**config.mk**
```make
export PLATFORM = ihp-sg13g2
export DESIGN_NAME = game_state_ctrl
export DESIGN_NICKNAME = d
export VERILOG_FILES = /design/src/rtl/game_state_ctrl.sv
export SDC_FILE = /design/constraint.sdc
export NUM_CORES = 1
export LEC_CHECK = 0
export ABC_CLOCK_PERIOD_IN_PS = 1400
export BUFFER_PORTS_ARGS = -buffer_cell sg13g2_buf_1
export CORE_ASPECT_RATIO = 1.1
export CORE_MARGIN = 25
export CORE_UTILIZATION = 49
export DETAILED_ROUTE_END_ITERATION = 8
export HOLD_SLACK_MARGIN = 0.05
export PLACE_DENSITY_LB_ADDON = 0.08
export SYNTH_ARGS = -nofsm -noshare
export SYNTH_HDL_FRONTEND = slang
export SYNTH_SLANG_ARGS = --single-unit
```
**constraint.sdc**
```tcl
create_clock -name clk -period 1.4 [get_ports clk]
set_input_delay 0.07 -clock clk [delete_from_list [all_inputs] [get_ports clk]]
set_output_delay 0.07 -clock clk [all_outputs]
set_load 0.05 [all_outputs]
```
**src/rtl/game_state_ctrl.sv**
```systemverilog
// Frame-level game referee: counts per-frame player overlaps with walls/border and end zone,
// then resolves them on each frame tick into PLAY / HIT / WIN / LOSE with lives and a frame countdown.
//
// state | meaning
// PLAY  | normal play, overlap pixels accumulate
// HIT   | player invulnerable after a non-fatal hit, counts down invuln frames
// WIN   | goal reached, sticky until restart
// LOSE  | out of lives or time, sticky until restart
module game_state_ctrl #(
    parameter int WALL_W        = 115,
    parameter int LIVES         = 3,
    parameter int HIT_THRESH    = 4,
    parameter int INVULN_FRAMES = 30,
    parameter int TIME_LIMIT    = 3600
) (
    input  logic              clk,
    input  logic              rst,
    input  logic              update,
    input  logic              player,
    input  logic [WALL_W-1:0] walls,
    input  logic              border,
    input  logic              end_zone,
    input  logic              levelselect,
    input  logic              restart,
    output logic [1:0]        state,
    output logic              win,
    output logic              game_over,
    output logic [1:0]        lives,
    output logic [11:0]       time_left,
    output logic              respawn
);

    localparam logic [1:0]  LIVES_INIT = 2'(LIVES);
    localparam logic [11:0] TIME_INIT  = 12'(TIME_LIMIT);
    localparam logic [7:0]  INV_INIT   = 8'(INVULN_FRAMES);
    localparam logic [7:0]  HIT_TH     = 8'(HIT_THRESH);

    typedef enum logic [1:0] {
        PLAY = 2'b00,
        HIT  = 2'b01,
        WIN  = 2'b10,
        LOSE = 2'b11
    } state_t;

    state_t      state_q, state_n;
    logic [1:0]  lives_q, lives_n;
    logic [11:0] time_q, time_n;
    logic [7:0]  hit_q, hit_n, goal_q, goal_n, inv_q, inv_n;
    logic        resp_q, resp_n;
    logic        win_q, over_q;
    logic        level_q;
    logic        restart_req;

    assign restart_req = (levelselect != level_q) ||
                         (restart && (state_q == WIN || state_q == LOSE));

    always_comb begin
        state_n = state_q;
        lives_n = lives_q;
        time_n  = time_q;
        hit_n   = hit_q;
        goal_n  = goal_q;
        inv_n   = inv_q;
        resp_n  = 1'b0;
        if (restart_req) begin
            state_n = PLAY;
            lives_n = LIVES_INIT;
            time_n  = TIME_INIT;
            hit_n   = 8'd0;
            goal_n  = 8'd0;
            inv_n   = 8'd0;
            resp_n  = 1'b1;
        end else if (update) begin
            hit_n  = 8'd0;
            goal_n = 8'd0;
            case (state_q)
                PLAY: begin
                    if (hit_q >= HIT_TH) begin
                        lives_n = lives_q - 2'd1;
                        if (lives_q <= 2'd1) begin
                            state_n = LOSE;
                            lives_n = 2'd0;
                        end else begin
                            state_n = HIT;
                            inv_n   = INV_INIT;
                            resp_n  = 1'b1;
                        end
                    end else if (goal_q != 8'd0) begin
                        state_n = WIN;
                    end else if (time_q == 12'd0) begin
                        state_n = LOSE;
                    end else begin
                        time_n = time_q - 12'd1;
                    end
                end
                HIT: begin
                    if (time_q == 12'd0) begin
                        state_n = LOSE;
                    end else begin
                        time_n = time_q - 12'd1;
                        inv_n  = inv_q - 8'd1;
                        if (inv_q <= 8'd1) begin
                            state_n = PLAY;
                            inv_n   = 8'd0;
                        end
                    end
                end
                default: ;
            endcase
        end else if (state_q == PLAY) begin
            // Saturating per-frame overlap counters
            if (player && ((|walls) || border) && hit_q != 8'hFF)
                hit_n = hit_q + 8'd1;
            if (player && end_zone && goal_q != 8'hFF)
                goal_n = goal_q + 8'd1;
        end else begin
            hit_n  = 8'd0;
            goal_n = 8'd0;
        end
    end

    always_ff @(posedge clk) begin
        level_q <= levelselect;
        if (rst) begin
            state_q <= PLAY;
            lives_q <= LIVES_INIT;
            time_q  <= TIME_INIT;
            hit_q   <= 8'd0;
            goal_q  <= 8'd0;
            inv_q   <= 8'd0;
            resp_q  <= 1'b0;
            win_q   <= 1'b0;
            over_q  <= 1'b0;
        end else begin
            state_q <= state_n;
            lives_q <= lives_n;
            time_q  <= time_n;
            hit_q   <= hit_n;
            goal_q  <= goal_n;
            inv_q   <= inv_n;
            resp_q  <= resp_n;
            win_q   <= (state_n == WIN);
            over_q  <= (state_n == LOSE);
        end
    end

    assign state     = state_q;
    assign win       = win_q;
    assign game_over = over_q;
    assign lives     = lives_q;
    assign time_left = time_q;
    assign respawn   = resp_q;

endmodule

```
==> results list, run 1 <==
- At the later pin of the worst-skew pair, clock insertion delay measures 230 ps.
- The layout has 500 filler cells.
- Initial antenna violation count: 0
* Count of warnings emitted by yosys: 1
* Total CTS buffers: 9
- The final-report hold violation count is 0.
- Starting density of the core: 51.0%
* Metal2 wire length: 7.82 mm
* HPWL Detailed: 12.1 mm
- Die span in y: 155 um
* Metal3 wire length: 5.28 mm
- In this run the number of H-tree levels came out at 3.
* Die area: 22,700 um^2
- At the pin with the least slew margin, the transition time is around 320 ps.
* Hold wc startpoint: restart
- The min-delay analysis places its worst path in the category in2reg.
* Row count: 27
- CTS tree: built
* Cell taking the most area after synthesis: sg13g2_dfrbpq_1
- FMAX: 745 MHz
- Clock Path Buffers: 2
* Total overflow reported by the global router: 0
- Sum of routed wire length over all layers: roughly 14 mm
- Remaining routing DRC violations: 0
- around 140 I/O pins were placed.
- Global-route wire length before repair: 21.0 mm
* Kind of start point of the critical path: flop
* Routed len/inst: about 26 um
- Largest net degree at the start of global routing: 9
- Clk root buf: sg13g2_buf_4
- Sequential standard cell area: 2160 um^2
- Library cells used by synthesis: 34
- Lkg Pwr: around 0.22 uW
* Avg Synthesized Cell Area: 15.7 um^2
- The detailed router used layers up to and including Metal4.
* Count of antenna diodes in the layout: 0
- Post-DR vias/cell: about 5.8
- The critical path ends at time_left[5].
- Worst R2R Path Depth: 8
- Most used standard cell by instance count after synthesis: sg13g2_dfrbpq_1
- Sorting the synthesized cells by area gives the leading types as sg13g2_dfrbpq_1, sg13g2_nor4_1, sg13g2_a21oi_1.
* Aggregate negative setup slack: 0 ps
* Area delta synth->final: 33.8%
* Critical path launch point: goal_q[2]
- The worst setup path is captured at a flop.
* Endpoint of the worst register-to-register path: time_left[5]
* Primary FF master, synth: sg13g2_dfrbpq_1
* Final std cells w/o fill: 541
- Post-synthesis cell count: 316
- Slew headroom: 87.2%
- Starting DRT DRC Count: 207
- The count of final max-slew check failures came to 0.
- Power spread over the standard cell area amounts to 375 nW/um^2.
- Number of placed instances with taps included: 522
- Flop-to-flop setup slack: 60 ps
* Well-tap cell count: 0
* Chip width: 146 um
- Along the worst path, the maximum fanout reaches 3.
- After the last flow step, the layout net total stands at 662.
- TritonRoute pass-1 iters: 4
- The congestion estimate from routability-driven global placement came to 0.662.
- Area taken by multi-input logic gates: ~2600 um^2
* Worst Skew: 4.46 ps
- Across the VDD grid, the largest voltage drop is between 3000 and 4000 uV.
- Antenna viol nets, final: 0
- Result of the run: finished clean
- STA puts the critical path data required time at 1520 ps.
- The synthesized netlist occupies a cell area of 4950 um^2.
- Fraction of final layout cells sized beyond drive strength 1: 6.28%
* I/O Buffers: 141
- The number of global-route vias before repair was 3,007.
- Type of the worst setup path: reg2reg
* GR Util All Layers: 8.56%
- Worst path arrival time: about 1500 ps
- The worst register-to-register path begins at goal_q[2].
* Post-layout utilization of the core: 68.3%
- The worst path uses 95.8% of the clock period.
* Post-route minimum period: 1340 ps
- Seq cells post-synth: 44
- Sequential element share of the synthesized area: ~44%
* Vias: between 3,000 and 4,000
- Metal4 Wirelength: 934 um
- Number of max-fanout violations in the final report: 0
- Number of max-cap violations: 0
- In this run the biggest area consumer among cell types represents a little over two fifths of the synthesized area.
- Number of sinks driven by the clock tree: 44
- Core box area: 9700 um^2
- Finish-stage setup viols: 0
- Clk slew on worst S/H paths: 50 ps
- By count the netlist is led by sg13g2_dfrbpq_1, sg13g2_nor4_1, sg13g2_nor2_1, sg13g2_a21oi_1, sg13g2_o21ai_1.
- Hold depth: 4
==> registers in the layout, indices dropped and copies added (netlist names) <==
signal	flops
inv_q	8
win	1
hit_q	8
goal_q	8
time_left	12
game_over	1
level_q	1
state	2
respawn	1
lives	2
==> kinds of logic after synthesis <==
family,synth area share [%]
AOI/OAI and AO/OA,14.1
xor gates and xnor gates,2.35
buffers and inverters,4.36
DFF,43.5
muxes,2.20
other,0.147
and+or+nand+nor,33.3
==> area by class of cell <==
type | instances | area share, %
multi-input cells | 245 | 38.8
flip-flops and latches | 44 | 32.6
repair buffers | 179 | 20.1
tie cells | 44 | 4.82
clock buffers | 9 | 1.97
inverters | 16 | 1.31
clock inverters | 4 | 0.329
==> stage by stage <==
stage / hold WS (ps) / instance area [um^2] / total power [uW] / setup WS (ps)
5_1_grt: 135 / 6620 / 2570 / -13.8
4_1_cts: 131 / 6590 / 2490 / 5.43
3_3_place_gp: 192 / 6390 / 1960 / 29.0
6_report: 139 / 6620 / 2480 / 58.4
3_5_place_dp: 192 / 6390 / 1960 / -3.15
2_1_floorplan: 102 / 5260 / 1850 / 35.2
==> placed cells by master (no fill, tap or decap), types with 13 or more instances in the layout <==
cell,netlist,final
sg13g2_and2_1,14,14
sg13g2_tiehi,1,44
sg13g2_nor2_1,31,31
sg13g2_dfrbpq_1,44,40
sg13g2_a21o_1,13,13
sg13g2_nand4_1,13,13
sg13g2_a21oi_1,30,30
sg13g2_inv_1,16,20
sg13g2_buf_1,5,170
sg13g2_nand2_1,16,16
sg13g2_nor4_1,34,34
sg13g2_o21ai_1,18,18
==> what timing repair did <==
action,4_1_cts,5_1_grt
hold buffers,2,0
setup buffers,1,3
hold endpoints to repair,2,0
endpoints found under the setup margin,6,15
resized for setup,1,7
pin swaps,1,6
==> where the power goes <==
| group | internal [uW] | switching, uW |
|---|---|---|
| clock network | 245 | 282 |
| logic | 109 | 144 |
| registers | 1690 | 9.34 |
| total | 2050 | 436 |
==> critical path, stage by stage (launching register included) <==
cell and delay (ps):
sg13g2_dfrbpq_1 210, sg13g2_nor4_2 190, sg13g2_nand4_1 200, sg13g2_a221oi_1 180
sg13g2_buf_2 130, sg13g2_buf_1 80, sg13g2_buf_1 90, sg13g2_nand3_1 80
sg13g2_nor2b_1 80
==> how the worst min path moves through the flow <==
stage              end  slack, ps
2_1_floorplan  level_q        100
3_3_place_gp   level_q        190
3_5_place_dp   level_q        190
4_1_cts        respawn        130
5_1_grt        respawn        140
6_report       respawn        140
==> routing by layer <==
metal   GRT usage [%]  up-vias
Metal1              -     1611
Metal2           24.7     1407
Metal3           10.7      113
Metal4          0.798        0
Metal5              0        -
Power figures use the tool's default switching activity.
==> run 2, diff against run 1 <==
--- a/config.mk
+++ b/config.mk
@@ -13,6 +13,7 @@
 export DETAILED_ROUTE_END_ITERATION = 8
 export HOLD_SLACK_MARGIN = 0.05
 export PLACE_DENSITY_LB_ADDON = 0.08
+export REMOVE_ABC_BUFFERS = 1
 export SYNTH_ARGS = -nofsm -noshare
 export SYNTH_HDL_FRONTEND = slang
 export SYNTH_SLANG_ARGS = --single-unit
==> results list, run 2 (synthesis results as in run 1) <==
- Clk root buf: sg13g2_buf_4
- Number of placed instances with taps included: 522
* Flop-to-flop setup slack: 80 ps
- Lkg Pwr: 0.216 uW
- The floorplan has 27 rows.
- After detailed routing, the average wire length per cell comes to approximately 24 um.
* HPWL Detailed: 11.2 mm
- Clk slew on worst S/H paths: 40 ps
- TritonRoute pass-1 iters: 4
- Number of max-fanout violations in the final report: 0
- Post-route minimum period: about 1300 ps
* Tcrit/Tclk final: 94.8%
- Pin placement for this block handled 142 I/O pins.
- Setup violations remaining at the end of the flow were counted as 0.
* Well-tap cell count: 0
- Power per Cell Area: 372 nW/um^2
- Number of nets in the finished design: 663
- For this run, the top clock speed supported by timing is 754 MHz.
- Placer Congestion: 0.629
- Fraction of final layout cells sized beyond drive strength 1: 6.27%
- Buffers & Inverters on Critical Path: 2
- The later pin in the worst-skew pair is clocked with a latency of between 200 and 250 ps.
- Remaining routing DRC violations: 0
- Entering global routing, the biggest net connects 9 pins.
* Leading cell type in the layout, fill and taps excluded: sg13g2_buf_1
* Kind of start point of the critical path: input port
* Global-route wire length before repair: a little over 20 mm
* Largest register FFs: 12
- Vias: 2,919
- Area delta synth->final: 34.3%
- In the routed layout, each cell is associated on average with a via count of between 5 and 6.
- The detailed router put a total of 7.13 mm of wire on Metal2.
* Antenna viol nets, final: 0
- Total overflow reported by the global router: 0
- Port buffering added around 140 buffers.
* Worst path arrival time: 1440 ps
- In this design, the stage delay of the slowest critical-path cell is approximately 370 ps.
- Starting DRT DRC Count: between 100 and 150
- CTS saw 44 sinks.
- Detailed routing placed a total of 5.58 mm of wire on Metal3.
- Highest fanout seen on the critical path: 7
- Once the floorplan was initialized, standard cells occupied 51.0% of the core.
* Endpoint type of the worst setup path: flop
- GR Util All Layers: 7.99%
- Worst-Margin Slew: 363 ps
* Number of max-cap violations: 0
- Library cell contributing the largest single delay on the critical path: sg13g2_dlygate4sd3_1
* Cell breakdown of the critical path: dlygate4sd3_1, buf_1, xor2_1, or3_1, nor4_2, and2_1, mux2_1
- Sum of routed wire length over all layers: 13.1 mm
- Type of the worst setup path: in2reg
- Count of antenna diodes in the layout: 0
- The run finished with clean final reports.
- CTS tree: built
* Worst Skew: 5.92 ps
* Cell type group with the largest total delay on the critical path: simple AND/OR/NAND/NOR gates
* Top library cells by usage in the layout, fill and taps aside: sg13g2_buf_1, sg13g2_tiehi, sg13g2_dfrbpq_1
- The layout has 495 filler cells.
- The number of global-route vias before repair came to 2,979.
- Metal4 Wirelength: roughly 320 um
* Core box area: 9700 um^2
- From left edge to right edge, the die measures 146 um.
- Classification of the worst-slack hold path: in2reg
- The initial antenna violation count was 0.
- Slew headroom: between 80% and 90%
- Htree depth: 3
* Max VDD drop: 6920 uV
- The count of final max-slew check failures was 0.
- Across all hold checks on the routed design, the worst slack comes to about 160 ps.
- For this run, the number of standard cells in the final layout without fillers is 542.
- The number of clock buffers added by TritonCTS is 9.
- STA puts the critical path data required time at about 1500 ps.
- Die span in y: 155 um
- The floorplan step defined a die boundary enclosing 22,700 um^2.
* Clock Path Buffers: 2
- Endpoints failing hold: 0
run 2: changes by cell type in the layout (fill, tap and decap cells not counted), sizes merged:
cell  change
buf       +1
run 2: timing repair:
item,in CTS,in global routing
hold endpoints to repair,2,0
setup buffers,0,5
setup endpoints to repair,0,18
hold buffers,2,0
gates resized for setup,0,8
run 2: routing by layer:
layer	share of wire [%]	global-route usage [%]	vias to the layer above
Metal5	0.18	0	-
Metal4	2.5	0.143	2
Metal3	43	12.0	58
Metal2	55	21.0	1240
Metal1	-	-	1619
run 2: worst register-to-register path: stages (launching register included):
cell	delay, ps
sg13g2_dfrbpq_1	190
sg13g2_nor4_2	200
sg13g2_nand4_1	200
sg13g2_a221oi_1	220
sg13g2_buf_2	170
sg13g2_buf_1	110
sg13g2_xnor2_1	90
sg13g2_nor2_1	40
run 2: final cells by class:
class / count / area [um^2] / area share (%)
inverter: 16 / 87.1 / 1.31
sequential: 44 / 2160 / 32.6
tie: 44 / 319 / 4.80
clock inverter: 4 / 21.8 / 0.327
multi-input combinational: 245 / 2590 / 39.0
timing repair buffer: 180 / 1330 / 20.0
clock buffer: 9 / 131 / 1.96
run 2: stage by stage:
step           worst slack, ps  util [%]  total power [uW]  TNS, ps  instance area [um^2]
2_1_floorplan             -319         -              1840    -2810                  5130
3_3_place_gp              68.4      65.9              1960        0                  6400
3_5_place_dp              49.7      65.9              1960        0                  6400
4_1_cts                   27.9      67.8              2480        0                  6580
5_1_grt                  -22.9      68.6              2560    -43.8                  6650
6_report                  73.4      68.6              2470        0                  6650
run 2: report_power, final:
group / internal, uW / switching, uW
combinational: 107 / 139
sequential: 1690 / 11.7
clock: 245 / 278
total: 2050 / 428
run 2: final timing paths:
path / cells past startpoint / from / to
hold / removal: 4 / restart / respawn
hold reg to reg: 2 / inv_q[7] / inv_q[7]
setup reg to reg: 7 / goal_q[1] / time_left[0]
setup / recovery: 7 / levelselect / hit_q[3]
==> run 3, diff against run 2 <==
--- a/config.mk
+++ b/config.mk
@@ -6,10 +6,12 @@
 export NUM_CORES = 1
 export LEC_CHECK = 0
 export ABC_CLOCK_PERIOD_IN_PS = 1400
-export BUFFER_PORTS_ARGS = -buffer_cell sg13g2_buf_1
+export BUFFER_PORTS_ARGS = -buffer_cell sg13g2_buf_2
+export CELL_PAD_IN_SITES_DETAIL_PLACEMENT = 1
+export CELL_PAD_IN_SITES_GLOBAL_PLACEMENT = 1
 export CORE_ASPECT_RATIO = 1.1
 export CORE_MARGIN = 25
-export CORE_UTILIZATION = 49
+export CORE_UTILIZATION = 37
 export DETAILED_ROUTE_END_ITERATION = 8
 export HOLD_SLACK_MARGIN = 0.05
 export PLACE_DENSITY_LB_ADDON = 0.08
==> results list, run 3 (synthesis results as in run 1) <==
- After clock tree synthesis, the clock-pin slew on the worst setup and hold paths is around 50 ps.
* HPWL Detailed: 12.8 mm
* Metal4 Wirelength: between 200 and 300 um
- Die area: approximately 27,000 um^2
* Leading cell type in the layout, fill and taps excluded: sg13g2_buf_2
* Number of max-fanout violations in the final report: 0
- Once the floorplan was initialized, standard cells occupied between 30% and 40% of the core.
- In this run the remaining antenna-violating nets after routing total 0.
- Clock Path Buffers: 2
* Top library cells by usage in the layout, fill and taps aside: sg13g2_buf_2, sg13g2_tiehi, sg13g2_dfrbpq_1
* Aggregate negative setup slack: 0 ps
- Vias: 3,040
* Htree depth: 3
- Power per Cell Area: 366 nW/um^2
- Before CTS, the worst setup slack after placement is 0.912 ps.
- In the routed design, unresolved DRC markers number 0.
* Result of the run: finished clean
* Core box area: about 13,000 um^2
* Starting DRT DRC Count: 170
- Flop-to-flop setup slack: 40 ps
- Overall power consumption: approximately 2500 uW
- Sum of routed wire length over all layers: 15.1 mm
* Data required, critical path: 1510 ps
- In the global route stage, overall resource usage came out at 7.32%.
- At the pin with the least slew margin, the transition time is about 360 ps.
- Port buffering added 141 buffers.
- Fraction of final layout cells sized beyond drive strength 1: 33.6%
- Metal2 wire length: 8.42 mm
- Vias in the first global route: about 3,100
- Lkg Pwr: 0.347 uW
- Setup slack after layout: 44.5 ps
* Placer Congestion: 0.630
* Count of antenna diodes in the layout: 0
- Type of the worst setup path: reg2reg
- CTS tree: built
* Area delta synth->final: 40.0%
* Kind of start point of the critical path: flop
- Routed len/inst: 28.0 um
* Worst path arrival time: 1470 ps
- The slowest stage of the critical path is the sg13g2_a221oi_1 cell.
* Number of max-cap violations: 0
- Total CTS buffers: 9
- Worst Skew: 4.16 ps
- Total overflow reported by the global router: 0
* Initial antenna violation count: 0
- Tcrit/Tclk final: 96.8%
* Largest stage delay on the critical path: 240 ps
- Global-route wire length before repair: between 20 and 25 mm
- Row generation in the floorplan step produced 31 rows.
- Clk root buf: sg13g2_buf_4
- The worst setup path is captured at a flop.
- Setup repair after global routing missed its margin: yes
* Well-tap cell count: 0
- Max VDD drop: 3720 uV
- In the routed layout, each cell is associated on average with a via count of 5.62.
- Number of nets in the finished design: between 600 and 700
* Post-route minimum period: 1360 ps
- For this run, the top clock speed supported by timing is 738 MHz.
- The floorplan step set the die height to between 150 and 200 um.
- Cell breakdown of the critical path: nor4_2, nand4_1, buf_2, buf_1, a221oi_1, a21o_1, a21oi_1
* Post-layout utilization of the core: 54.1%
- The count of final max-slew check failures was 0.
- Entering global routing, the biggest net connects 9 pins.
- TritonRoute pass-1 iters: 4
- Classification of the worst-slack hold path: in2reg
* Highest fanout seen on the critical path: 5
- Metal3 wire length: ~6.5 mm
- Pin placement for this block handled 142 I/O pins.
* Number of sinks driven by the clock tree: 44
- The worst pin sits at a relative slew slack of between 80% and 90%.
- Clock latency on the worst-skew pair: around 230 ps
- Endpoints failing hold: 0
- The die is 160 um wide.
- Largest register FFs: 12
* Finish-stage setup viols: 0
## run 3: changes by cell type in the layout (fill, tap and decap cells not counted), sizes merged
cell  previous run  this run
buf            187       186
## run 3: power breakdown
| part | switching [uW] | internal [uW] |
|---|---|---|
| clock | 295 | 245 |
| combinational | 146 | 149 |
| sequential | 10.9 | 1690 |
| total | 452 | 2090 |
## run 3: layer usage
layer / vias to the layer above / global-route usage [%] / part of all wire, %
Metal5: - / 0 / 0
Metal4: 0 / 0.0671 / 1.7
Metal3: 46 / 11.0 / 43
Metal2: 1383 / 19.2 / 56
Metal1: 1611 / - / -
## run 3: layout make-up
class	count	area (um^2)
inverter	16	87.1
tie	44	319
fill	940	5890
timing repair buffer	179	1610
multi-input combinational	245	2590
clock inverter	4	21.8
clock buffer	9	131
sequential	44	2170
## run 3: stage by stage
stage                     cells  hold WS (ps)  cell area [um^2]
after detailed placement    516           176              6610
after CTS                   531           129              6790
after global routing        541           155              6930
final                       541           144              6930
after global placement      516           174              6610
after floorplan             349           102              5130
## run 3: critical path, delay by kind of cell (launching register included)
kind / cells / cell delay [ps]
AO/OA/AOI/OAI: 3 / 500
AND/OR/NAND/NOR: 2 / 310
buffers and inverters: 2 / 200
flip-flops: 1 / 220
## run 3: final timing paths
path             from      endpoint  depth (start not counted)
min reg2reg  inv_q[7]      inv_q[7]                          2
min            update     goal_q[6]                          5
max          hit_q[2]  time_left[7]                          7
max reg2reg  hit_q[2]  time_left[7]                          7
## run 3: what timing repair did
item / in CTS / in global routing
resized for setup: 0 / 15
pin swaps: 1 / 8
gates cloned: 0 / 0
setup buffers: 0 / 10
hold endpoints to repair: 3 / 0
setup endpoints to repair: 2 / 20
hold buffers: 2 / 0
